Note: the PDK is modified. The flow below ran on IHP SG13G2 with a modified .lib file, in which the cells' delays, pin capacitances and power were randomly rescaled. The results are therefore not those of the original IHP SG13G2. The other PDK files (.lef, .gds, wire RC) are unchanged.

<file path="src/rtl/serial_subtractor_pkg.sv">
// ----------------------------------------------------------------------------
// serial_subtractor_pkg
//   Shared definitions for the bit-serial subtractor slice.
//   - ST_IDLE / ST_RUN / ST_DONE : FSM state encodings
//   - state_e                    : typed FSM state built on those encodings
// ----------------------------------------------------------------------------
package serial_subtractor_pkg;

    localparam logic [1:0] ST_IDLE = 2'd0;
    localparam logic [1:0] ST_RUN  = 2'd1;
    localparam logic [1:0] ST_DONE = 2'd2;

    typedef enum logic [1:0] {
        IDLE = ST_IDLE,
        RUN  = ST_RUN,
        DONE = ST_DONE
    } state_e;

endpackage

</file>
<file path="src/rtl/serial_subtractor_full_subtractor.sv">
// ----------------------------------------------------------------------------
// full_subtractor
//   Gate-level one-bit full subtractor: in_a - in_b - in_bor.
//   Built from two half-subtractor stages whose borrows are ORed.
//   Ports:
//     in_a    : minuend bit
//     in_b    : subtrahend bit
//     in_bor  : incoming borrow
//     out_d   : difference bit
//     out_bor : outgoing borrow
// ----------------------------------------------------------------------------
module full_subtractor (
    input  logic in_a,
    input  logic in_b,
    input  logic in_bor,
    output logic out_d,
    output logic out_bor
);

    logic hs1_d_s;
    logic hs1_bor_s;
    logic hs2_bor_s;

    // First half subtractor: a - b
    assign hs1_d_s   = in_a ^ in_b;
    assign hs1_bor_s = ~in_a & in_b;

    // Second half subtractor: (a - b) - bor
    assign out_d     = hs1_d_s ^ in_bor;
    assign hs2_bor_s = ~hs1_d_s & in_bor;

    // Either stage borrowing means the whole cell borrows
    assign out_bor   = hs1_bor_s | hs2_bor_s;

endmodule

</file>
<file path="src/rtl/serial_subtractor.sv">
// ----------------------------------------------------------------------------
// serial_subtractor
//   Bit-serial WIDTH-bit subtractor computing a - b one bit per clock, LSB
//   first, through a single full_subtractor cell and a borrow flip-flop.
//   Operands are accepted on an in_valid/in_ready handshake; the difference and
//   flags are offered on an out_valid/out_ready handshake.
//   Result appears WIDTH cycles after the accept edge; with out_ready held high
//   one result is produced every WIDTH+2 cycles.
//   Parameters:
//     WIDTH      : operand/result width, legal range 2..32
//   Ports:
//     clk        : rising-edge clock
//     reset      : synchronous active-high reset
//     in_valid   : operands present on in_a / in_b
//     in_ready   : block can accept operands (IDLE)
//     in_a       : minuend
//     in_b       : subtrahend
//     out_valid  : result registers hold a completed result (DONE)
//     out_ready  : consumer accepts the result
//     out_d      : (a - b) mod 2^WIDTH
//     out_borrow : unsigned borrow, 1 iff a < b
//     out_ovf    : two's-complement overflow
//     out_zero   : out_d == 0
// ----------------------------------------------------------------------------
module serial_subtractor
    import serial_subtractor_pkg::*;
#(
    parameter int WIDTH = 8
) (
    input  logic             clk,
    input  logic             reset,
    input  logic             in_valid,
    output logic             in_ready,
    input  logic [WIDTH-1:0] in_a,
    input  logic [WIDTH-1:0] in_b,
    output logic             out_valid,
    input  logic             out_ready,
    output logic [WIDTH-1:0] out_d,
    output logic             out_borrow,
    output logic             out_ovf,
    output logic             out_zero
);

    // $clog2(WIDTH) bits always reach WIDTH-1 for WIDTH >= 2
    localparam int               CNT_W    = $clog2(WIDTH);
    localparam logic [CNT_W-1:0] CNT_LAST = CNT_W'(WIDTH - 1);
    localparam logic [CNT_W-1:0] CNT_ONE  = CNT_W'(1);

    state_e             state_r;
    logic [WIDTH-1:0]   a_sh_r;
    logic [WIDTH-1:0]   b_sh_r;
    logic               a_msb_r;
    logic               b_msb_r;
    logic               bor_r;
    logic [CNT_W-1:0]   cnt_r;
    // Only WIDTH-1 partial bits are ever stored; the final bit is combined in
    // res_next_s on the last RUN edge and goes straight to out_d_r.
    logic [WIDTH-2:0]   res_r;

    logic               in_ready_r;
    logic               out_valid_r;
    logic [WIDTH-1:0]   out_d_r;
    logic               out_borrow_r;
    logic               out_ovf_r;
    logic               out_zero_r;

    logic               d_bit_s;
    logic               bor_next_s;
    logic [WIDTH-1:0]   res_next_s;

    full_subtractor u_full_subtractor (
        .in_a    (a_sh_r[0]),
        .in_b    (b_sh_r[0]),
        .in_bor  (bor_r),
        .out_d   (d_bit_s),
        .out_bor (bor_next_s)
    );

    // Result register after this bit shifts in from the MSB end
    always_comb begin
        res_next_s = {d_bit_s, res_r};
    end

    // Handshake FSM, serial datapath and registered outputs
    always_ff @(posedge clk) begin
        if (reset) begin
            state_r      <= IDLE;
            a_sh_r       <= {WIDTH{1'b0}};
            b_sh_r       <= {WIDTH{1'b0}};
            a_msb_r      <= 1'b0;
            b_msb_r      <= 1'b0;
            bor_r        <= 1'b0;
            cnt_r        <= {CNT_W{1'b0}};
            res_r        <= {(WIDTH-1){1'b0}};
            in_ready_r   <= 1'b1;
            out_valid_r  <= 1'b0;
            out_d_r      <= {WIDTH{1'b0}};
            out_borrow_r <= 1'b0;
            out_ovf_r    <= 1'b0;
            out_zero_r   <= 1'b0;
        end else begin
            case (state_r)
                IDLE: begin
                    if (in_valid) begin
                        a_sh_r     <= in_a;
                        b_sh_r     <= in_b;
                        a_msb_r    <= in_a[WIDTH-1];
                        b_msb_r    <= in_b[WIDTH-1];
                        bor_r      <= 1'b0;
                        cnt_r      <= {CNT_W{1'b0}};
                        res_r      <= {(WIDTH-1){1'b0}};
                        in_ready_r <= 1'b0;
                        state_r    <= RUN;
                    end else begin
                        in_ready_r  <= 1'b1;
                        out_valid_r <= 1'b0;
                    end
                end

                RUN: begin
                    a_sh_r <= {1'b0, a_sh_r[WIDTH-1:1]};
                    b_sh_r <= {1'b0, b_sh_r[WIDTH-1:1]};
                    bor_r  <= bor_next_s;
                    res_r  <= res_next_s[WIDTH-1:1];
                    cnt_r  <= cnt_r + CNT_ONE;
                    if (cnt_r == CNT_LAST) begin
                        out_d_r      <= res_next_s;
                        out_borrow_r <= bor_next_s;
                        // Overflow only when operand signs differ and the
                        // result sign disagrees with the minuend sign.
                        out_ovf_r    <= (a_msb_r != b_msb_r) && (d_bit_s != a_msb_r);
                        out_zero_r   <= (res_next_s == {WIDTH{1'b0}});
                        out_valid_r  <= 1'b1;
                        state_r      <= DONE;
                    end else begin
                        out_valid_r  <= 1'b0;
                    end
                end

                DONE: begin
                    // Outputs hold; in_ready rises only after this handshake
                    if (out_ready) begin
                        out_valid_r <= 1'b0;
                        in_ready_r  <= 1'b1;
                        state_r     <= IDLE;
                    end else begin
                        out_valid_r <= 1'b1;
                        in_ready_r  <= 1'b0;
                    end
                end

                default: begin
                    state_r     <= IDLE;
                    in_ready_r  <= 1'b1;
                    out_valid_r <= 1'b0;
                end
            endcase
        end
    end

    assign in_ready   = in_ready_r;
    assign out_valid  = out_valid_r;
    assign out_d      = out_d_r;
    assign out_borrow = out_borrow_r;
    assign out_ovf    = out_ovf_r;
    assign out_zero   = out_zero_r;

endmodule

</file>
<file path="config.mk">
export PLATFORM = ihp-sg13g2
export DESIGN_NAME = serial_subtractor
export DESIGN_NICKNAME = d
export VERILOG_FILES = /design/src/rtl/serial_subtractor_pkg.sv /design/src/rtl/serial_subtractor_full_subtractor.sv /design/src/rtl/serial_subtractor.sv
export SDC_FILE = /design/constraint.sdc
export NUM_CORES = 1
export LEC_CHECK = 0
export BUFFER_PORTS_ARGS = -buffer_cell sg13g2_buf_2
export CAP_MARGIN = 0
export CORE_MARGIN = 20
export CORE_UTILIZATION = 61
export DETAILED_ROUTE_END_ITERATION = 12
export LIB_FILES = /design/modified/sg13g2_stdcell_typ_1p20V_25C.lib
export PLACE_DENSITY = 0.95
export SYNTH_ARGS = -nofsm -noshare
export SYNTH_HDL_FRONTEND = slang
export SYNTH_SLANG_ARGS = --single-unit
</file>
<file path="constraint.sdc">
create_clock -name clk -period 2.82 [get_ports clk]
set_input_delay 0.141 -clock clk [delete_from_list [all_inputs] [get_ports clk]]
set_output_delay 0.141 -clock clk [all_outputs]
set_load 0.01 [all_outputs]
</file>
<file path="ihp-sg13g2_excerpts/config.mk">
# Excerpt of ihp-sg13g2/config.mk
# A value set with ?= is a default, which the design's own settings replace.
export DONT_USE_CELLS += \
sg13g2_lgcp_1 \
sg13g2_sighold \
sg13g2_slgcp_1 \
sg13g2_dfrbp_2
export CORE_MARGIN ?= 17.5
export PLACE_DENSITY ?= 0.65
export MIN_ROUTING_LAYER    ?= Metal2
export MAX_ROUTING_LAYER    ?= Metal5
</file>
<file path="ihp-sg13g2_excerpts/tech.lef">
# Excerpt of ihp-sg13g2/lef/sg13g2_tech.lef
LAYER Metal2
  TYPE ROUTING ;
  DIRECTION VERTICAL ;
  PITCH 0.48 ;
  WIDTH 0.20 ;
END Metal2
LAYER Metal3
  TYPE ROUTING ;
  DIRECTION HORIZONTAL ;
  PITCH 0.42 ;
  WIDTH 0.20 ;
END Metal3
LAYER Metal4
  TYPE ROUTING ;
  DIRECTION VERTICAL ;
  PITCH 0.48 ;
  WIDTH 0.20 ;
END Metal4
LAYER Metal5
  TYPE ROUTING ;
  DIRECTION HORIZONTAL ;
  PITCH 0.42 ;
  WIDTH 0.20 ;
END Metal5
# Excerpt of ihp-sg13g2/lef/sg13g2_stdcell.lef
SITE CoreSite
  CLASS CORE ;
  SIZE 0.48 BY 3.78 ;
END CoreSite
</file>
<file path="ihp-sg13g2_excerpts/setRC.tcl">
# Excerpt of ihp-sg13g2/setRC.tcl
# kohm/um and pF/um, for estimates until the routed wires are extracted.
set_layer_rc -layer Metal2 -resistance 2.53519E-03 -capacitance 1.69121E-04
set_layer_rc -layer Metal3 -resistance 1.54329E-03 -capacitance 1.82832E-04
set_layer_rc -layer Metal4 -resistance 6.31424E-04 -capacitance 1.66454E-04
set_layer_rc -layer Metal5 -resistance 6.84051E-04 -capacitance 8.57431E-05
set_wire_rc -signal -resistance 2.07259E-03 -capacitance 1.73072E-04
set_wire_rc -clock -resistance 2.48603E-03 -capacitance 1.44812E-04
</file>
<file path="ihp-sg13g2_excerpts/modified/cells.lib">
/* modified .lib: these are not the original PDK's values */
/* Excerpt of the modified library that the flow read. Cells: for some kinds of gate, the type with
   the most total area after synthesis (run 1). It also covers part of the worst setup path after
   layout (run 1). Some of that path's arcs have their delay table, with only the index points near
   the path's slews and loads. The other tables are samples, cut to their first index points. Other
   cells, attributes and tables are omitted. */
/* /design/modified/sg13g2_stdcell_typ_1p20V_25C.lib (modified) */
library (sg13g2_stdcell_typ_1p20V_25C) {
  delay_model : table_lookup;
  capacitive_load_unit (1,pf);
  leakage_power_unit : "1pW";
  time_unit : "1ns";
  voltage_unit : "1V";
  nom_voltage : 1.2;
  power_lut_template (POWER_7x7ds1) {
    variable_1 : input_transition_time;
    variable_2 : total_output_net_capacitance;
  }
  lu_table_template (TIMING_DELAY_7x7ds1) {
    variable_1 : input_net_transition;
    variable_2 : total_output_net_capacitance;
  }
  power_lut_template (passive_POWER_7x1ds1) {
    variable_1 : input_transition_time;
  }
  cell (sg13g2_a21oi_1) {
    area : 9.072;
    cell_leakage_power : 107.608;
    pin (Y) {
      direction : "output";
      function : "!((A1*A2)+B1)";
      timing () {
        related_pin : "A1";
        timing_sense : negative_unate;
        timing_type : combinational;
        cell_rise (TIMING_DELAY_7x7ds1) {
          index_1 ("0.0186, 0.0966, 0.174");
          index_2 ("0.001, 0.0234, 0.039");
          values ( \
            "0.0445647, 0.169768, 0.255299", \
            "0.0690154, 0.200604, 0.286538", \
            "0.0823998, 0.226529, 0.313557" \
          );
        }
      }
    }
    pin (A1) {
      direction : "input";
      capacitance : 0.00349615;
    }
    pin (A2) {
      direction : "input";
      capacitance : 0.00353741;
    }
    pin (B1) {
      direction : "input";
      capacitance : 0.00333882;
    }
  }
  cell (sg13g2_and2_1) {
    area : 9.072;
    cell_leakage_power : 200.911;
    pin (X) {
      direction : "output";
      function : "(A*B)";
      timing () {
        related_pin : "A";
        timing_sense : positive_unate;
        timing_type : combinational;
        cell_rise (TIMING_DELAY_7x7ds1) {
          index_1 ("0.0186, 0.0966, 0.174");
          index_2 ("0.001, 0.0234, 0.039");
          values ( \
            "0.0735902, 0.149941, 0.198451", \
            "0.109321, 0.186752, 0.235178", \
            "0.132768, 0.211116, 0.259793" \
          );
        }
      }
    }
    pin (A) {
      direction : "input";
      capacitance : 0.00300022;
    }
    pin (B) {
      direction : "input";
      capacitance : 0.00299262;
    }
  }
  cell (sg13g2_buf_1) {
    area : 7.2576;
    pin (X) {
      direction : "output";
      function : "A";
      timing () {
        related_pin : "A";
        timing_sense : positive_unate;
        timing_type : combinational;
        cell_rise (TIMING_DELAY_7x7ds1) {
          index_1 ("0.174, 0.3294");
          index_2 ("0.0234, 0.039, 0.0648, 0.108");
          values ( \
            "0.191272, 0.240064, 0.320632, 0.455226", \
            "0.227028, 0.275728, 0.355933, 0.490368" \
          );
        }
      }
    }
    pin (A) {
      direction : "input";
      capacitance : 0.00201442;
    }
  }
  cell (sg13g2_buf_8) {
    area : 23.5872;
    cell_leakage_power : 789.667;
    pin (X) {
      direction : "output";
      function : "A";
    }
    pin (A) {
      direction : "input";
      capacitance : 0.00762354;
    }
  }
  cell (sg13g2_dfrbpq_1) {
    area : 48.9888;
    cell_leakage_power : 454.359;
    pin (Q) {
      direction : "output";
      function : "IQ";
      timing () {
        related_pin : "CLK";
        timing_sense : non_unate;
        timing_type : rising_edge;
        cell_fall (TIMING_DELAY_7x7ds1) {
          index_1 ("0.0186, 0.0966");
          index_2 ("0.001, 0.0234, 0.039");
          values ( \
            "0.186685, 0.253033, 0.294915", \
            "0.232192, 0.298692, 0.34074" \
          );
        }
      }
    }
    pin (CLK) {
      direction : "input";
      capacitance : 0.00335131;
      internal_power () {
        rise_power (passive_POWER_7x1ds1) {
          index_1 ("0.0186, 0.0966");
          values ( \
            "0.00618621, 0.00596988" \
          );
        }
      }
    }
    pin (D) {
      direction : "input";
      capacitance : 0.00171774;
    }
    pin (RESET_B) {
      direction : "input";
      capacitance : 0.00615486;
    }
    ff (IQ,IQN) {
      clear : "RESET_B'";
      clocked_on : "CLK";
      next_state : "D";
    }
  }
  cell (sg13g2_inv_1) {
    area : 5.4432;
    cell_leakage_power : 90.7246;
    pin (Y) {
      direction : "output";
      function : "!(A)";
      timing () {
        related_pin : "A";
        timing_sense : negative_unate;
        timing_type : combinational;
        cell_rise (TIMING_DELAY_7x7ds1) {
          index_1 ("0.0186, 0.0966, 0.174");
          index_2 ("0.001, 0.0234");
          values ( \
            "0.0162461, 0.0670686", \
            "0.0314684, 0.100629", \
            "0.0390728, 0.127214" \
          );
        }
      }
    }
    pin (A) {
      direction : "input";
      capacitance : 0.00278143;
    }
  }
  cell (sg13g2_mux2_1) {
    area : 18.144;
    cell_leakage_power : 335.021;
    pin (X) {
      direction : "output";
      function : "(!S*A0)+(S*A1)";
      timing () {
        related_pin : "A0";
        timing_sense : positive_unate;
        timing_type : combinational;
        cell_rise (TIMING_DELAY_7x7ds1) {
          index_1 ("0.0186, 0.0966, 0.174");
          index_2 ("0.001, 0.0234");
          values ( \
            "0.0660981, 0.125182", \
            "0.0958103, 0.155173", \
            "0.116029, 0.176139" \
          );
        }
      }
      internal_power () {
        related_pin : "S";
        rise_power (POWER_7x7ds1) {
          index_1 ("0.0186, 0.0966");
          index_2 ("0.001, 0.0234, 0.039");
          values ( \
            "0.00726142, 0.0075659, 0.0075879", \
            "0.00718834, 0.00747738, 0.0075241" \
          );
        }
      }
    }
    pin (A0) {
      direction : "input";
      capacitance : 0.00336447;
    }
    pin (A1) {
      direction : "input";
      capacitance : 0.00349038;
    }
    pin (S) {
      direction : "input";
      capacitance : 0.00611088;
    }
  }
  cell (sg13g2_nand2_1) {
    area : 7.2576;
    cell_leakage_power : 69.0588;
    pin (Y) {
      direction : "output";
      function : "!(A*B)";
      timing () {
        related_pin : "A";
        timing_sense : negative_unate;
        timing_type : combinational;
        cell_rise (TIMING_DELAY_7x7ds1) {
          index_1 ("0.0186, 0.0966");
          index_2 ("0.001, 0.0234, 0.039");
          values ( \
            "0.0188559, 0.072094, 0.10798", \
            "0.0362756, 0.107496, 0.144662" \
          );
        }
      }
    }
    pin (A) {
      direction : "input";
      capacitance : 0.00343426;
    }
    pin (B) {
      direction : "input";
      capacitance : 0.00354396;
    }
  }
  cell (sg13g2_nor2_1) {
    area : 7.2576;
    cell_leakage_power : 139.311;
    pin (Y) {
      direction : "output";
      function : "!(A+B)";
      internal_power () {
        related_pin : "B";
        rise_power (POWER_7x7ds1) {
          index_1 ("0.0186, 0.0966, 0.174");
          index_2 ("0.001, 0.0234, 0.039");
          values ( \
            "0.00118087, 0.00140174, 0.00140306", \
            "0.00113677, 0.00126783, 0.00128661", \
            "0.00121823, 0.00125614, 0.0012662" \
          );
        }
      }
    }
    pin (A) {
      direction : "input";
      capacitance : 0.00331434;
    }
    pin (B) {
      direction : "input";
      capacitance : 0.00318178;
    }
  }
  cell (sg13g2_nor3_1) {
    area : 9.072;
    pin (Y) {
      direction : "output";
      function : "!(A+B+C)";
      timing () {
        related_pin : "C";
        timing_sense : negative_unate;
        timing_type : combinational;
        cell_rise (TIMING_DELAY_7x7ds1) {
          index_1 ("0.0186, 0.0966");
          index_2 ("0.001, 0.0234");
          values ( \
            "0.0456251, 0.212399", \
            "0.0663402, 0.236816" \
          );
        }
      }
    }
    pin (A) {
      direction : "input";
      capacitance : 0.00328197;
    }
    pin (B) {
      direction : "input";
      capacitance : 0.00329426;
    }
    pin (C) {
      direction : "input";
      capacitance : 0.00315965;
    }
  }
  cell (sg13g2_o21ai_1) {
    area : 9.072;
    cell_leakage_power : 197.558;
    pin (Y) {
      direction : "output";
      function : "!((A1+A2)*B1)";
      timing () {
        related_pin : "A1";
        timing_sense : negative_unate;
        timing_type : combinational;
        cell_rise (TIMING_DELAY_7x7ds1) {
          index_1 ("0.0966, 0.174, 0.3294");
          index_2 ("0.001, 0.0234, 0.039");
          values ( \
            "0.0753252, 0.202265, 0.287301", \
            "0.0899684, 0.224174, 0.309521", \
            "0.110742, 0.264272, 0.353202" \
          );
        }
      }
    }
    pin (A1) {
      direction : "input";
      capacitance : 0.003911;
    }
    pin (A2) {
      direction : "input";
      capacitance : 0.0038751;
    }
    pin (B1) {
      direction : "input";
      capacitance : 0.00372317;
    }
  }
  cell (sg13g2_or4_1) {
    area : 14.5152;
    cell_leakage_power : 206.021;
    pin (X) {
      direction : "output";
      function : "(A+B+C+D)";
      timing () {
        related_pin : "A";
        timing_sense : positive_unate;
        timing_type : combinational;
        cell_rise (TIMING_DELAY_7x7ds1) {
          index_1 ("0.0186, 0.0966, 0.174");
          index_2 ("0.001, 0.0234, 0.039");
          values ( \
            "0.102, 0.207158, 0.273878", \
            "0.167051, 0.271978, 0.33872", \
            "0.212002, 0.318794, 0.385293" \
          );
        }
      }
    }
    pin (A) {
      direction : "input";
      capacitance : 0.00320893;
    }
    pin (B) {
      direction : "input";
      capacitance : 0.00309647;
    }
    pin (C) {
      direction : "input";
      capacitance : 0.00305584;
    }
    pin (D) {
      direction : "input";
      capacitance : 0.00295404;
    }
  }
  cell (sg13g2_tiehi) {
    area : 7.2576;
    cell_leakage_power : 91.7444;
    pin (L_HI) {
      direction : "output";
      function : "1";
    }
  }
  cell (sg13g2_xnor2_1) {
    area : 14.5152;
    cell_leakage_power : 313.575;
    pin (Y) {
      direction : "output";
      function : "!(A^B)";
      timing () {
        related_pin : "A";
        timing_sense : non_unate;
        timing_type : combinational;
        cell_rise (TIMING_DELAY_7x7ds1) {
          index_1 ("0.0186, 0.0966");
          index_2 ("0.001, 0.0234, 0.039");
          values ( \
            "0.0788743, 0.270302, 0.400703", \
            "0.11881, 0.316945, 0.447875" \
          );
        }
      }
    }
    pin (A) {
      direction : "input";
      capacitance : 0.00584666;
    }
    pin (B) {
      direction : "input";
      capacitance : 0.00529184;
    }
  }
}
</file>
# results with the modified .lib
; ---- Word-level counts from Yosys, hierarchy flattened
; Cells that the tools add are included.
[totals]
inputBits = 20
ff_bits = 44
word_cells = 60
output_inout_bits = 13
[classes]
n_reduce_logical = 8
eq_ne = 9
mux = 21
add_sub_neg = 1
bitwise = 7
[ops]
columns = op, n
row1 = $pmux W8 S2, 2
row2 = $mux W8, 2
row3 = $pmux W7 S2, 1
row4 = $logic_not A8 Y1, 1
row5 = $ne A2 B2 Y1 const B, 4
row6 = $mux W7, 1
row7 = $mux W1, 6
row8 = $mux W2, 3
row9 = $pmux W1 S3, 2
row10 = $pmux W2 S3, 1
row11 = $pmux W3 S2, 1
row12 = $reduce_and A2 Y1, 3
row13 = $add A3 B1 Y3 const B, 1
row14 = $eq A3 B3 Y1 const B, 1
row15 = $mux W3, 1
row16 = $reduce_and A3 Y1, 1
row17 = $and A1 B1 Y1, 2
row18 = $eq A2 B1 Y1 const B, 1
row19 = $eq A2 B2 Y1 const B, 1
row20 = $logic_not A2 Y1, 1
row21 = $ne A1 B1 Y1, 2
row22 = $not A1 Y1, 2
row23 = $pmux W1 S2, 1
row24 = $reduce_bool A2 Y1, 1
row25 = other kinds (3), 4

; ---- Logic depth before layout (Yosys ltp)
; Gate-level depths: netlist (run 1).
[depth]
depth_word = 5
depth_mapped = 7
mapped_depth_nobuf = 4

; ---- Modules after synthesis
; From an unflattened synthesis (run 1), not the netlist that was laid out.
[unflattened]
hier_cells = 220
hier_area_um2 = 3808.0
[modules_own_cells]
columns = module, instances, area_per_inst_um2, cells_per_inst, seq_area_each_um2
row1 = serial_subtractor, 1, 3755.4, 215, 2155.5
row2 = full_subtractor, 1, 52.6, 5, 0.0

; ---- Least setup slack after synthesis (run 1)
; Ideal clock, no wire load.
[synth_timing]
path_kind = register to register
startpoint = register a_sh_r[0]
endpoint = register out_ovf_r (netlist: out_ovf)
setup_ns = 0.147
path_stages_with_launch = 5
n_path_buf = 0
arrival_ns = 0.919
synth_period_minus_slack_ns = 1.065
setup_slack_ns = 1.755
required_ns = 2.673
cell_sequence = dfrbpq_1 > xnor2_1 > xnor2_1 > mux2_2 > a21oi_2
[synth_via]
elab_chain_cells = 4
[synth_lines]
columns = element, line_no
row1 = from (decl), serial_subtractor.sv:50  ; logic [WIDTH-1:0] a_sh_r;
row2 = from (signal assigned), serial_subtractor.sv:88  ; a_sh_r <= {WIDTH{1'b0}};
row3 = from (signal assigned), serial_subtractor.sv:105  ; a_sh_r <= in_a;
row4 = from (signal assigned), serial_subtractor.sv:121  ; a_sh_r <= {1'b0, a_sh_r[WIDTH-1:1]};
row5 = $xor A1 B1 Y1, serial_subtractor_full_subtractor.sv:25  ; assign hs1_d_s = in_a ^ in_b;
row6 = $xor A1 B1 Y1, serial_subtractor_full_subtractor.sv:29  ; assign out_d = hs1_d_s ^ in_bor;
row7 = $ne A1 B1 Y1, serial_subtractor.sv:131  ; out_ovf_r <= (a_msb_r != b_msb_r) && (d_bit_s != a_msb_r);
row8 = $logic_and A1 B1 Y1, serial_subtractor.sv:131
row9 = to (signal assigned), serial_subtractor.sv:131
row10 = to (decl), serial_subtractor.sv:64  ; logic out_ovf_r;
; Every way passes these cells.
; A chain may end at the register's enable or synchronous reset.

; ---- Final worst setup path (run 1)
[layout_timing]
startpoint = register state_r[0]
endpoint = register a_sh_r[3]
[layout_via]
elab_chain_cells = 3
elab_cells_between_ends = 6
classes_between = eq/ne: 2 / mux: 1 / reduce/logical: 3
[layout_lines]
columns = element, line_no
row1 = from (decl), serial_subtractor.sv:49  ; state_e state_r;
row2 = from (signal assigned), serial_subtractor.sv:87  ; state_r <= IDLE;
row3 = from (signal assigned), serial_subtractor.sv:113  ; state_r <= RUN;
row4 = from (signal assigned), serial_subtractor.sv:134  ; state_r <= DONE;
row5 = $eq A2 B1 Y1 or $logic_not A2 Y1 (tied branches), serial_subtractor.sv:102  ; case (state_r)
row6 = $reduce_bool A2 Y1 (no source line) or $ne A2 B2 Y1 (tied branches), n/a
row7 = $reduce_and A2 Y1 (no source line), n/a
; Several ways; a longest one is shown, not always the timed one.

; ---- Use of the excerpt's cells after synthesis (run 1)
[synth_cell_usage]
columns = cell_type, n, area_um2
row1 = dfrbpq_1, 44, 2155.5
row2 = nor2_1, 45, 326.6
row3 = mux2_1, 14, 254.0
row4 = a21oi_1, 20, 181.4
row5 = nand2_1, 22, 159.7
row6 = nor3_1, 16, 145.2
row7 = buf_8, 4, 94.3
row8 = o21ai_1, 9, 81.6
row9 = buf_1, 5, 36.3
row10 = xnor2_1, 2, 29.0
row11 = and2_1, 2, 18.1
row12 = inv_1, 3, 16.3
row13 = or4_1, 1, 14.5
row14 = tiehi, 1, 7.3
row15 = other types (13), 33, 349.9
row16 = total, 221, 3869.8

; ---- Slew, load and delay along the final worst setup path (run 1)
; Loads are pin plus wire capacitance. Wire resistance can move a delay away from a plain table lookup.
[layout_launch]
path_kind = register to register
launch_clock_arrival_ns = 0.2578
[layout_arcs]
columns = cell_type, arc, edges, wire_delay_in_ns, input_transition_ns, output_load_pF, cell_delay_ns
row1 = dfrbpq_1, CLK -> Q, rise -> fall, 0.0000, 0.0533, 0.0337, 0.3010
row2 = o21ai_1, A1 -> Y, fall -> rise, 0.0000, 0.1314, 0.0268, 0.2307
row3 = buf_1, A -> X, rise -> rise, 0.0004, 0.2293, 0.0409, 0.2583
row4 = buf_1, A -> X, rise -> rise, 0.0004, 0.1930, 0.0375, 0.2394
row5 = nor2_1, A -> Y, rise -> fall, 0.0005, 0.1778, 0.0038, 0.0654
row6 = nor3_1, C -> Y, fall -> rise, 0.0000, 0.0423, 0.0048, 0.0801
[layout_path_end]
arrival_ns = 1.4340
required_ns = 2.9224
setup_slack_ns = 1.4884

# results with the modified .lib
==> summary.txt, run 1 <==
Yosys
  • Area leader, netlist: dfrbpq_1
  • Mapped cell area: 3870 sq um
  • Largest cells by area after synthesis: dfrbpq_1, nor2_1, mux2_1
  • Synth top cells by count: nor2_1, dfrbpq_1, nand2_1
  • Sequential fraction of the synthesis area: 55.7%
  • Synth unique cells: 27
  • Syn. warnings: 1
  • Syn Inst Count: 221
  • Synth top area share: 55.7%
  • Synth Area per Inst: 17.5 sq um
  • Leading cell type by number of instances after synthesis: nor2_1
  • Most used DFF post-synth: dfrbpq_1
  • Count of state elements after synthesis: 44

Cells and area
  • Design area: 4570 sq um
  • Nets: 326
  • Sequential cell area: 2160 sq um
  • Share of layout cells above drive strength 1: 15.6%
  • # fillers: 259
  • Area grow syn2layout: 18.0%
  • Area of the multi-input gates: 1490 sq um
  • Inserted Diodes: 0
  • Non-Filler Instances: 308

Run
  • Max cap viols: 0

GRT
  • Pin count of the biggest net entering global routing: 9
  • Antenna violations before repair: 0
  • Gr ovfl total: 0
  • Vias in the first global route: 1738
  • First-pass GRT wire length: 10300 um
  • Gr usage total: 6.58%

STA
  • RSZ-0062 raised after global routing: no
  • Worst Slack Setup Final: 1.49 ns
  • Tcrit/Tclk final: 47.2%
  • Slew Limit Fails: 0
  • Fin Setup TNS: 0 ns
  • Finish-stage setup viols: 0
  • Tmin final: 1.33 ns
  • Max frequency: 751 MHz
  • Worst-Margin Slew: 0.355 ns
  • Fin. Hold Viols: 0
  • Slew margin rel.: 85.8%
  • Setup Skew: 0.00599 ns
  • Max-fanout violation count: 0

Floorplanning
  • Row count: 20
  • Die Footprint: 14300 sq um
  • Die Ht: 120 um
  • Tap cell count: 0
  • IO Pins: 33
  • Starting Density: 64.6%
  • Core area: 5990 sq um
  • Die width: 120 um

Worst setup path
  • Max incr delay on CP: 0.30 ns
  • Worst Path Required: 2.92 ns
  • Reg2reg start: state_r[0]
  • Crit start category: flop
  • Critical path, cell by cell: o21ai_1 > buf_1 > buf_1 > nor2_1 > nor3_1
  • Worst path slowest cell: dfrbpq_1
  • R2R cell count: 5
  • Cell repeated most along the worst path: buf_1
  • Setup CP Type: flop to flop
  • Worst EP arrival: 1.43 ns
  • Crit-path max FO: 8
  • Critical Path Sink Type: flop
  • R2R setup slack: 1.49 ns
  • Terminus of the critical flop-to-flop path: a_sh_r[3]

Worst hold path
  • Hold_sp: in_b[7]
  • Hold Path Sink: b_msb_r
  • Hold Path Depth: 3
  • Min-Delay Path Class: input pin to flop

Power and ir drop
  • P_int: 0.659 mW
  • Power Dens Cells: 193 nW/um^2
  • Clock power share: 32.6%
  • Switching power: 0.221 mW
  • Sw frac: 25.1%
  • VDD IR max: 0.00159 V
  • Sequential power share: 57.0%
  • Gate power share: 10.5%
  • Static leakage: 156 nW

Drt
  • Final wirelength: 6250 um
  • Antenna-violating nets left: 0
  • Via-per-instance ratio: 5.32
  • Initial drt markers: 81
  • Routed via count: 1638
  • Avg WL per Cell: 20.3 um
  • DRC viols: 0
  • First-pass DRT Iterations: 5

Run status
  • Status: finished, final reports clean

CTS
  • Worst-Skew Late Latency: 0.26 ns
  • CTS buffer count: 9
  • TritonCTS clock tree: built
  • CTS Buffer Depth: 2
  • Clk slew on worst S/H paths: 0.05 ns
  • Clock Sinks: 44
  • Post-CTS sizing: 0
  • Root Driver: buf_4
  • Post-CTS setup buffer count: 0
  • H-tree depth: 3
  • Cts-stage hold buffer count: 0

Placed design
  • Area after DPL: 4380 sq um
  • Port bufs: 32
  • Gpl congestion: 0.499
  • Worst slack at placement: 1.51 ns
  • Placed Cells: 295
  • Detail Placement HPWL: 4820 um
[routing by layer]
metal,track usage (%),wire length [um]
Metal4,0,83
Metal2,18.3,3630
Metal3,9.21,2530
Metal5,0,0
[worst max-delay path by stage]
| stage | depth (start not counted) | to | startpoint | slack, ns |
|---|---|---|---|---|
| after CTS | 5 | b_sh_r[3] | state_r[0] | 1.48 |
| final | 5 | a_sh_r[3] | state_r[0] | 1.49 |
| after global routing | 5 | a_sh_r[3] | state_r[0] | 1.37 |
| after global placement | 5 | a_sh_r[2] | state_r[0] | 1.60 |
| after floorplan | 4 | out_ovf | a_sh_r[0] | 1.75 |
| after detailed placement | 5 | a_sh_r[3] | state_r[0] | 1.51 |
[logic make-up (layout without fill, tap and decap cells)]
| logic type | after synthesis | count (layout) | share of synthesized area [%] |
|---|---|---|---|
| compound gates | 38 | 38 | 9.42 |
| other cells | 1 | 44 | 0.188 |
| flops | 44 | 44 | 55.7 |
| simple gates | 102 | 102 | 21.1 |
| xor+xnor | 2 | 2 | 0.750 |
| buf+inv | 19 | 63 | 5.72 |
| mux | 15 | 15 | 7.08 |
[cells in the final DEF (no fill, tap or decap), types with 2 or more instances in the layout]
cell type	count
buf_4	13
dfrbpq_1	44
inv_1	3
o21ai_1	9
buf_2	32
nor2b_1	2
and2_1	2
a21oi_1	20
buf_1	15
tiehi	44
a22oi_1	8
nand2b_1	8
nand2_1	22
nor2_1	45
xnor2_1	2
mux2_1	14
nor3_1	16
[flip-flops by register name, summed over array words and instances (netlist names)]
signal	count
res_r	7
a_msb_r	1
a_sh_r	8
state_r	2
out_valid	1
b_msb_r	1
in_ready	1
out_borrow	1
b_sh_r	8
bor_r	1
out_ovf	1
cnt_r	3
out_zero	1
out_d	8
[worst max-delay path: cells and delay by family (launching register included)]
kind,cells,cell delay (ns)
AOI/OAI and AO/OA,1,0.23
buffers and inverters,2,0.50
DFF,1,0.30
and+or+nand+nor,2,0.15
[metrics by stage]
stage | util (%) | total power, mW | hold WS [ns]
2_1_floorplan | - | 0.576 | 0.263
3_3_place_gp | 73.1 | 0.594 | 0.321
3_5_place_dp | 73.1 | 0.598 | 0.325
4_1_cts | 76.2 | 0.883 | 0.0643
5_1_grt | 76.2 | 0.921 | 0.0553
6_report | 76.2 | 0.880 | 0.0752
[area by class of cell]
type                       instances  share of cell area [%]
sequential                        44                    47.2
multi-input combinational        157                    32.6
timing repair buffer              47                    8.74
tie                               44                    7.00
clock buffer                      13                    4.13
inverter                           3                   0.358
[power by group through the flow]
stage               Combinational, mW  Sequential, mW  Clock [mW]
global placement               0.0872           0.507           0
global route                    0.104           0.503       0.315
finish                         0.0919           0.501       0.287
floorplan                      0.0739           0.502           0
CTS                            0.0907           0.501       0.292
detailed placement             0.0899           0.508           0
No activity file was read; power rests on OpenSTA's default activity.
==> run 2, diff against run 1 <==
--- a/config.mk
+++ b/config.mk
@@ -8,10 +8,10 @@
 export BUFFER_PORTS_ARGS = -buffer_cell sg13g2_buf_2
 export CAP_MARGIN = 0
 export CORE_MARGIN = 20
-export CORE_UTILIZATION = 61
+export CORE_UTILIZATION = 56
 export DETAILED_ROUTE_END_ITERATION = 12
 export LIB_FILES = /design/modified/sg13g2_stdcell_typ_1p20V_25C.lib
-export PLACE_DENSITY = 0.95
+export PLACE_DENSITY = 0.89
 export SYNTH_ARGS = -nofsm -noshare
 export SYNTH_HDL_FRONTEND = slang
 export SYNTH_SLANG_ARGS = --single-unit
==> constraint.sdc (replaced) <==
create_clock -name clk -period 1.3 [get_ports clk]
set_input_delay 0.065 -clock clk [delete_from_list [all_inputs] [get_ports clk]]
set_output_delay 0.065 -clock clk [all_outputs]
set_load 0.01 [all_outputs]
# results with the modified .lib
==> summary.txt, run 2 (synthesized netlist as in run 1, its figures left out) <==
Run status
  • Status: finished, final reports clean

Worst setup path
  • Setup CP Type: flop to flop
  • Worst EP arrival: 1.29 ns (-0.14 ns)
  • CP startpoint: state_r[0]
  • Reg2reg start: state_r[0]
  • Crit start category: flop
  • Crit-path max FO: 8 (unchanged)
  • Worst Path Required: 1.41 ns (-1.51 ns)
  • Critical Path Sink Type: flop

Drt
  • Avg WL per Cell: 20.1 um (-0.72%)
  • Metal3 Wirelength: 2710 um (+6.9%)
  • Wire length on Metal4: 60 um (-28%)
  • Antenna-violating nets left: 0 (unchanged)
  • Routed via count: 1649 (+0.67%)
  • Metal2 WL: 3620 um (-0.44%)
  • Initial drt markers: 66 (-19%)
  • DRC viols: 0 (unchanged)
  • Via-per-instance ratio: 5.20 (-2.2%)
  • Final wirelength: 6390 um (+2.2%)
  • First-pass DRT Iterations: 4 (-1)

Power and ir drop
  • Clock power share: 32.4% (-0.2 points)
  • Gate power share: 11.0% (+0.5 points)
  • VDD IR max: 0.00478 V (+200%)
  • Sequential power share: 56.6% (-0.4 points)
  • Switching power: 0.481 mW (+120%)
  • Static leakage: 199 nW (+27%)
  • Sw frac: 25.1% (-0.040 points)
  • P_int: 1.44 mW (+120%)
  • Total power draw: 1.92 mW (+120%)
  • Power Dens Cells: 411 nW/um^2 (+110%)

Worst hold path
  • Min-Delay Path Class: input pin to flop
  • Hold_sp: out_ready

Placed design
  • Gpl congestion: 0.495 (-0.84%)
  • Detail Placement HPWL: 5010 um (+3.9%)
  • Port bufs: 32 (unchanged)

STA
  • Finish-stage setup viols: 0 (unchanged)
  • RSZ-0062 raised after global routing: no
  • Slew margin rel.: 87.9% (+2.1 points)
  • Worst-Margin Slew: 0.303 ns (-0.0520 ns)
  • Max-fanout violation count: 0 (unchanged)
  • Fin Setup TNS: 0 ns (unchanged)
  • Fin. Hold Viols: 0 (unchanged)
  • Tmin final: 1.17 ns (-0.158 ns)
  • Tcrit/Tclk final: 90.3% (+43 points)
  • Max frequency: 852 MHz (+13%)
  • Slew Limit Fails: 0 (unchanged)
  • Setup Skew: 0.00445 ns (-0.00154 ns)

CTS
  • Clock Sinks: 44 (unchanged)
  • Worst-Skew Late Latency: 0.26 ns (about the same)
  • Post-CTS setup buffer count: 0 (unchanged)
  • H-tree depth: 3 (unchanged)
  • CTS Buffer Depth: 2 (unchanged)
  • Post-CTS sizing: 0 (unchanged)
  • Root Driver: buf_4
  • Clk slew on worst S/H paths: 0.05 ns (about the same)
  • CTS buffer count: 9 (unchanged)
  • TritonCTS clock tree: built

Floorplanning
  • IO Pins: 33 (unchanged)
  • Die width: 123 um (+2.9%)
  • Core area: 6550 sq um (+9.5%)
  • Die Footprint: 15200 sq um (+5.9%)
  • Tap cell count: 0 (unchanged)
  • Starting Density: 59.1% (-5.6 points)
  • Row count: 21 (+5.0%)
  • Die Ht: 123 um (+2.9%)

GRT
  • First-pass GRT wire length: 10300 um (-0.21%)
  • Vias in the first global route: 1726 (-0.69%)
  • Gr usage total: 6.07% (-0.51 points)
  • Pin count of the biggest net entering global routing: 9 (unchanged)
  • Antenna violations before repair: 0 (unchanged)
  • Gr ovfl total: 0 (unchanged)

Cells and area
  • Most frequent cells in the layout: nor2_1, dfrbpq_1, tiehi, buf_2, nand2_1
  • # fillers: 311 (+20%)
  • Commonest non-fill, non-tap cell in the layout: nor2_1
  • Area grow syn2layout: 20.7%
  • Nets: 335 (+2.8%)
  • Share of layout cells above drive strength 1: 17.4% (+1.8 points)
  • Inserted Diodes: 0 (unchanged)

Run
  • Max cap viols: 0 (unchanged)
run 2: cell count changes in the layout (fill, tap and decap cells not counted):
cell,change
buf_2,+7
dlygate4sd3_1,+3
buf_1,-1
run 2: final timing paths:
kind | end | slack, ns | depth (start not counted)
hold reg to reg | out_zero | 0.34 | 2
hold / removal | in_ready | 0.04 | 3
setup / recovery | out_d[3] | 0.13 | 5
setup reg to reg | out_d[3] | 0.13 | 5
run 2: cell type report:
type | instances | area [sq um] | share of cell area (%)
clock buffer | 13 | 189 | 4.04
sequential | 44 | 2160 | 46.2
timing repair buffer | 56 | 504 | 10.8
tie | 44 | 319 | 6.84
multi-input combinational | 157 | 1490 | 31.8
inverter | 3 | 16.3 | 0.350
run 2: stage by stage:
stage | cell area, sq um | setup WS [ns] | cells | utilization [%] | hold slack, ns
3_5_place_dp | 4430 | 0.141 | 301 | 67.6 | 0.273
2_1_floorplan | 4180 | 0.235 | 264 | - | 0.187
6_report | 4670 | 0.126 | 317 | 71.3 | 0.0371
4_1_cts | 4670 | 0.121 | 317 | 71.3 | 0.0264
3_3_place_gp | 4430 | 0.199 | 301 | 67.6 | 0.261
5_1_grt | 4670 | 0.00589 | 317 | 71.3 | 0.0204
run 2: per-layer routing:
layer | track usage [%] | share of wire [%]
Metal5 | 0 | 0
Metal4 | 0 | 0.94
Metal3 | 9.44 | 42
Metal2 | 15.6 | 57
run 2: power groups by stage:
stage	registers (mW)	clock network [mW]	logic, mW
2_1_floorplan	1.09	0	0.160
6_report	1.09	0.623	0.211
3_5_place_dp	1.10	0	0.204
4_1_cts	1.09	0.638	0.209
3_3_place_gp	1.10	0	0.196
5_1_grt	1.09	0.674	0.238
run 2: critical path: stages (launching register included):
cell,delay [ns]
dfrbpq_1,0.32
nand2b_1,0.17
or2_1,0.23
buf_1,0.17
nand2_1,0.06
a21oi_1,0.07
run 2: timing repair:
item                       in CTS  in global routing
setup endpoints to repair       0                  0
hold buffers                    3                  0
hold endpoints to repair        5                  0
==> run 3, diff against run 2 <==
--- a/config.mk
+++ b/config.mk
@@ -12,6 +12,7 @@
 export DETAILED_ROUTE_END_ITERATION = 12
 export LIB_FILES = /design/modified/sg13g2_stdcell_typ_1p20V_25C.lib
 export PLACE_DENSITY = 0.89
+export SKIP_CTS_REPAIR_TIMING = 1
 export SYNTH_ARGS = -nofsm -noshare
 export SYNTH_HDL_FRONTEND = slang
 export SYNTH_SLANG_ARGS = --single-unit
==> constraint.sdc (replaced) <==
create_clock -name clk -period 1.2 [get_ports clk]
set_input_delay 0.06 -clock clk [delete_from_list [all_inputs] [get_ports clk]]
set_output_delay 0.06 -clock clk [all_outputs]
set_load 0.01 [all_outputs]
# results with the modified .lib
==> summary.txt, run 3 (synthesized netlist as in run 1, its figures left out) <==
Worst hold path
  • Min-Delay Path Class: input pin to flop
  • Hold Path Depth: 3 (unchanged)
  • Hold_sp: in_a[7]

STA
  • Finish-stage setup viols: 0 (unchanged)
  • Worst Slack Setup Final: 0.0812 ns (-0.0449 ns)
  • RSZ-0062 raised after global routing: no
  • Fin Setup TNS: 0 ns (unchanged)
  • Fin. Hold Viols: 0 (unchanged)
  • Tmin final: 1.12 ns (-0.0551 ns)
  • Tcrit/Tclk final: 93.2% (+2.9 points)
  • Max-fanout violation count: 0 (unchanged)
  • Slew margin rel.: 88.5% (+0.55 points)
  • Slew Limit Fails: 0 (unchanged)
  • Max frequency: 894 MHz (+4.9%)
  • Worst-Margin Slew: 0.289 ns (-0.0139 ns)
  • Setup Skew: 0.00365 ns (-0.000799 ns)

CTS
  • CTS Buffer Depth: 2 (unchanged)
  • Root Driver: buf_4
  • TritonCTS clock tree: built
  • Worst-Skew Late Latency: 0.25 ns (about the same)
  • CTS buffer count: 9 (unchanged)
  • H-tree depth: 3 (unchanged)
  • Clock Sinks: 44 (unchanged)
  • Clk slew on worst S/H paths: 0.05 ns (about the same)

GRT
  • Gr usage total: 6.10% (+0.040 points)
  • Antenna violations before repair: 0 (unchanged)
  • Vias in the first global route: 1766 (+2.3%)
  • Pin count of the biggest net entering global routing: 9 (unchanged)
  • First-pass GRT wire length: 10500 um (+2.5%)
  • Gr ovfl total: 0 (unchanged)

Floorplanning
  • Tap cell count: 0 (unchanged)
  • Starting Density: 59.1% (unchanged)
  • Die width: 123 um (unchanged)
  • Die Footprint: 15200 sq um (unchanged)
  • IO Pins: 33 (unchanged)
  • Core area: 6550 sq um (unchanged)
  • Row count: 21 (unchanged)
  • Die Ht: 123 um (unchanged)

Worst setup path
  • R2R cell count: 6 (+1)
  • Worst EP arrival: 1.21 ns (-0.08 ns)
  • Worst Path Required: 1.29 ns (-0.12 ns)
  • Crit-path max FO: 8 (unchanged)
  • CP startpoint: state_r[0]
  • Reg2reg start: state_r[0]
  • Setup CP Type: flop to flop
  • Crit start category: flop
  • Critical Path Sink Type: flop

Drt
  • Final wirelength: 6440 um (+0.83%)
  • First-pass DRT Iterations: 4 (unchanged)
  • Antenna-violating nets left: 0 (unchanged)
  • Initial drt markers: 65 (-1.5%)
  • Avg WL per Cell: 20.2 um (+0.20%)
  • Routed via count: 1679 (+1.8%)
  • DRC viols: 0 (unchanged)
  • Via-per-instance ratio: 5.26 (+1.2%)

Cells and area
  • Share of layout cells above drive strength 1: 17.6% (+0.20 points)
  • Nets: 337 (+0.60%)
  • Non-Filler Instances: 319 (+0.63%)
  • Commonest non-fill, non-tap cell in the layout: nor2_1
  • Area grow syn2layout: 21.4%
  • Inserted Diodes: 0 (unchanged)
  • Most frequent cells in the layout: nor2_1, dfrbpq_1, tiehi, buf_2, nand2_1
  • # fillers: 317 (+1.9%)
  • Final Util: 71.7% (+0.42 points)

Power and ir drop
  • VDD IR max: 0.00272 V (-43%)
  • Static leakage: 195 nW (-1.8%)
  • Total power draw: 2.08 mW (+8.3%)
  • Power Dens Cells: 442 nW/um^2 (+7.6%)

Placed design
  • Placed Cells: 304 (+1.0%)
  • Detail Placement HPWL: 5000 um (-0.21%)
  • Worst slack at placement: 0.0561 ns (-0.0852 ns)
  • Port bufs: 32 (unchanged)
  • Gpl congestion: 0.495 (+0.12%)

Run
  • Max cap viols: 0 (unchanged)

Run status
  • Status: finished, final reports clean
==> run 3: cell types whose count changed in the layout (fill, tap and decap cells not counted) <==
cell | before | now
buf_1 | 14 | 16
buf_2 | 39 | 38
buf_4 | 13 | 14
buf_8 | 0 | 1
dlygate4sd3_1 | 3 | 2
==> run 3: layout make-up <==
| cell class | instances | area (sq um) | area share [%] |
|---|---|---|---|
| Tie cell | 44 | 319 | 6.80 |
| Multi-Input combinational cell | 157 | 1490 | 31.6 |
| Timing Repair Buffer | 58 | 532 | 11.3 |
| Inverter | 3 | 16.3 | 0.348 |
| Sequential cell | 44 | 2160 | 45.9 |
| Clock buffer | 13 | 189 | 4.02 |
==> run 3: stage by stage <==
step	cell area (sq um)	hold WS, ns
floorplan	4180	0.182
global placement	4470	0.235
detailed placement	4470	0.233
CTS	4660	-0.0413
global route	4700	-0.00254
finish	4700	0.0226
==> run 3: worst max-delay path, cell delays in order (launching register included) <==
cell and delay, ns:
dfrbpq_1 0.26, buf_1 0.17, nor2_1 0.07, nor2_1 0.13
buf_4 0.19, nor2_1 0.04, nor3_1 0.10
==> run 3: power by group <==
part | switching (mW) | total [mW] | internal [mW]
combinational | 0.146 | 0.237 | 0.0907
clock | 0.346 | 0.669 | 0.324
sequential | 0.0266 | 1.17 | 1.15
==> run 3: worst paths after layout <==
check | end | slack, ns
worst max register to register | a_sh_r[4] | 0.08
worst max-delay path | a_sh_r[4] | 0.08
worst min-delay path | a_sh_r[7] | 0.02
worst min register to register | out_d[1] | 0.34
==> run 3: routing by layer <==
| metal | vias to the layer above | global-route usage [%] | wire, um |
|---|---|---|---|
| Metal3 | 28 | 9.41 | 2720 |
| Metal2 | 726 | 15.8 | 3610 |
| Metal4 | 0 | 0 | 115 |
| Metal5 | - | 0 | 0 |
| Metal1 | 925 | - | - |
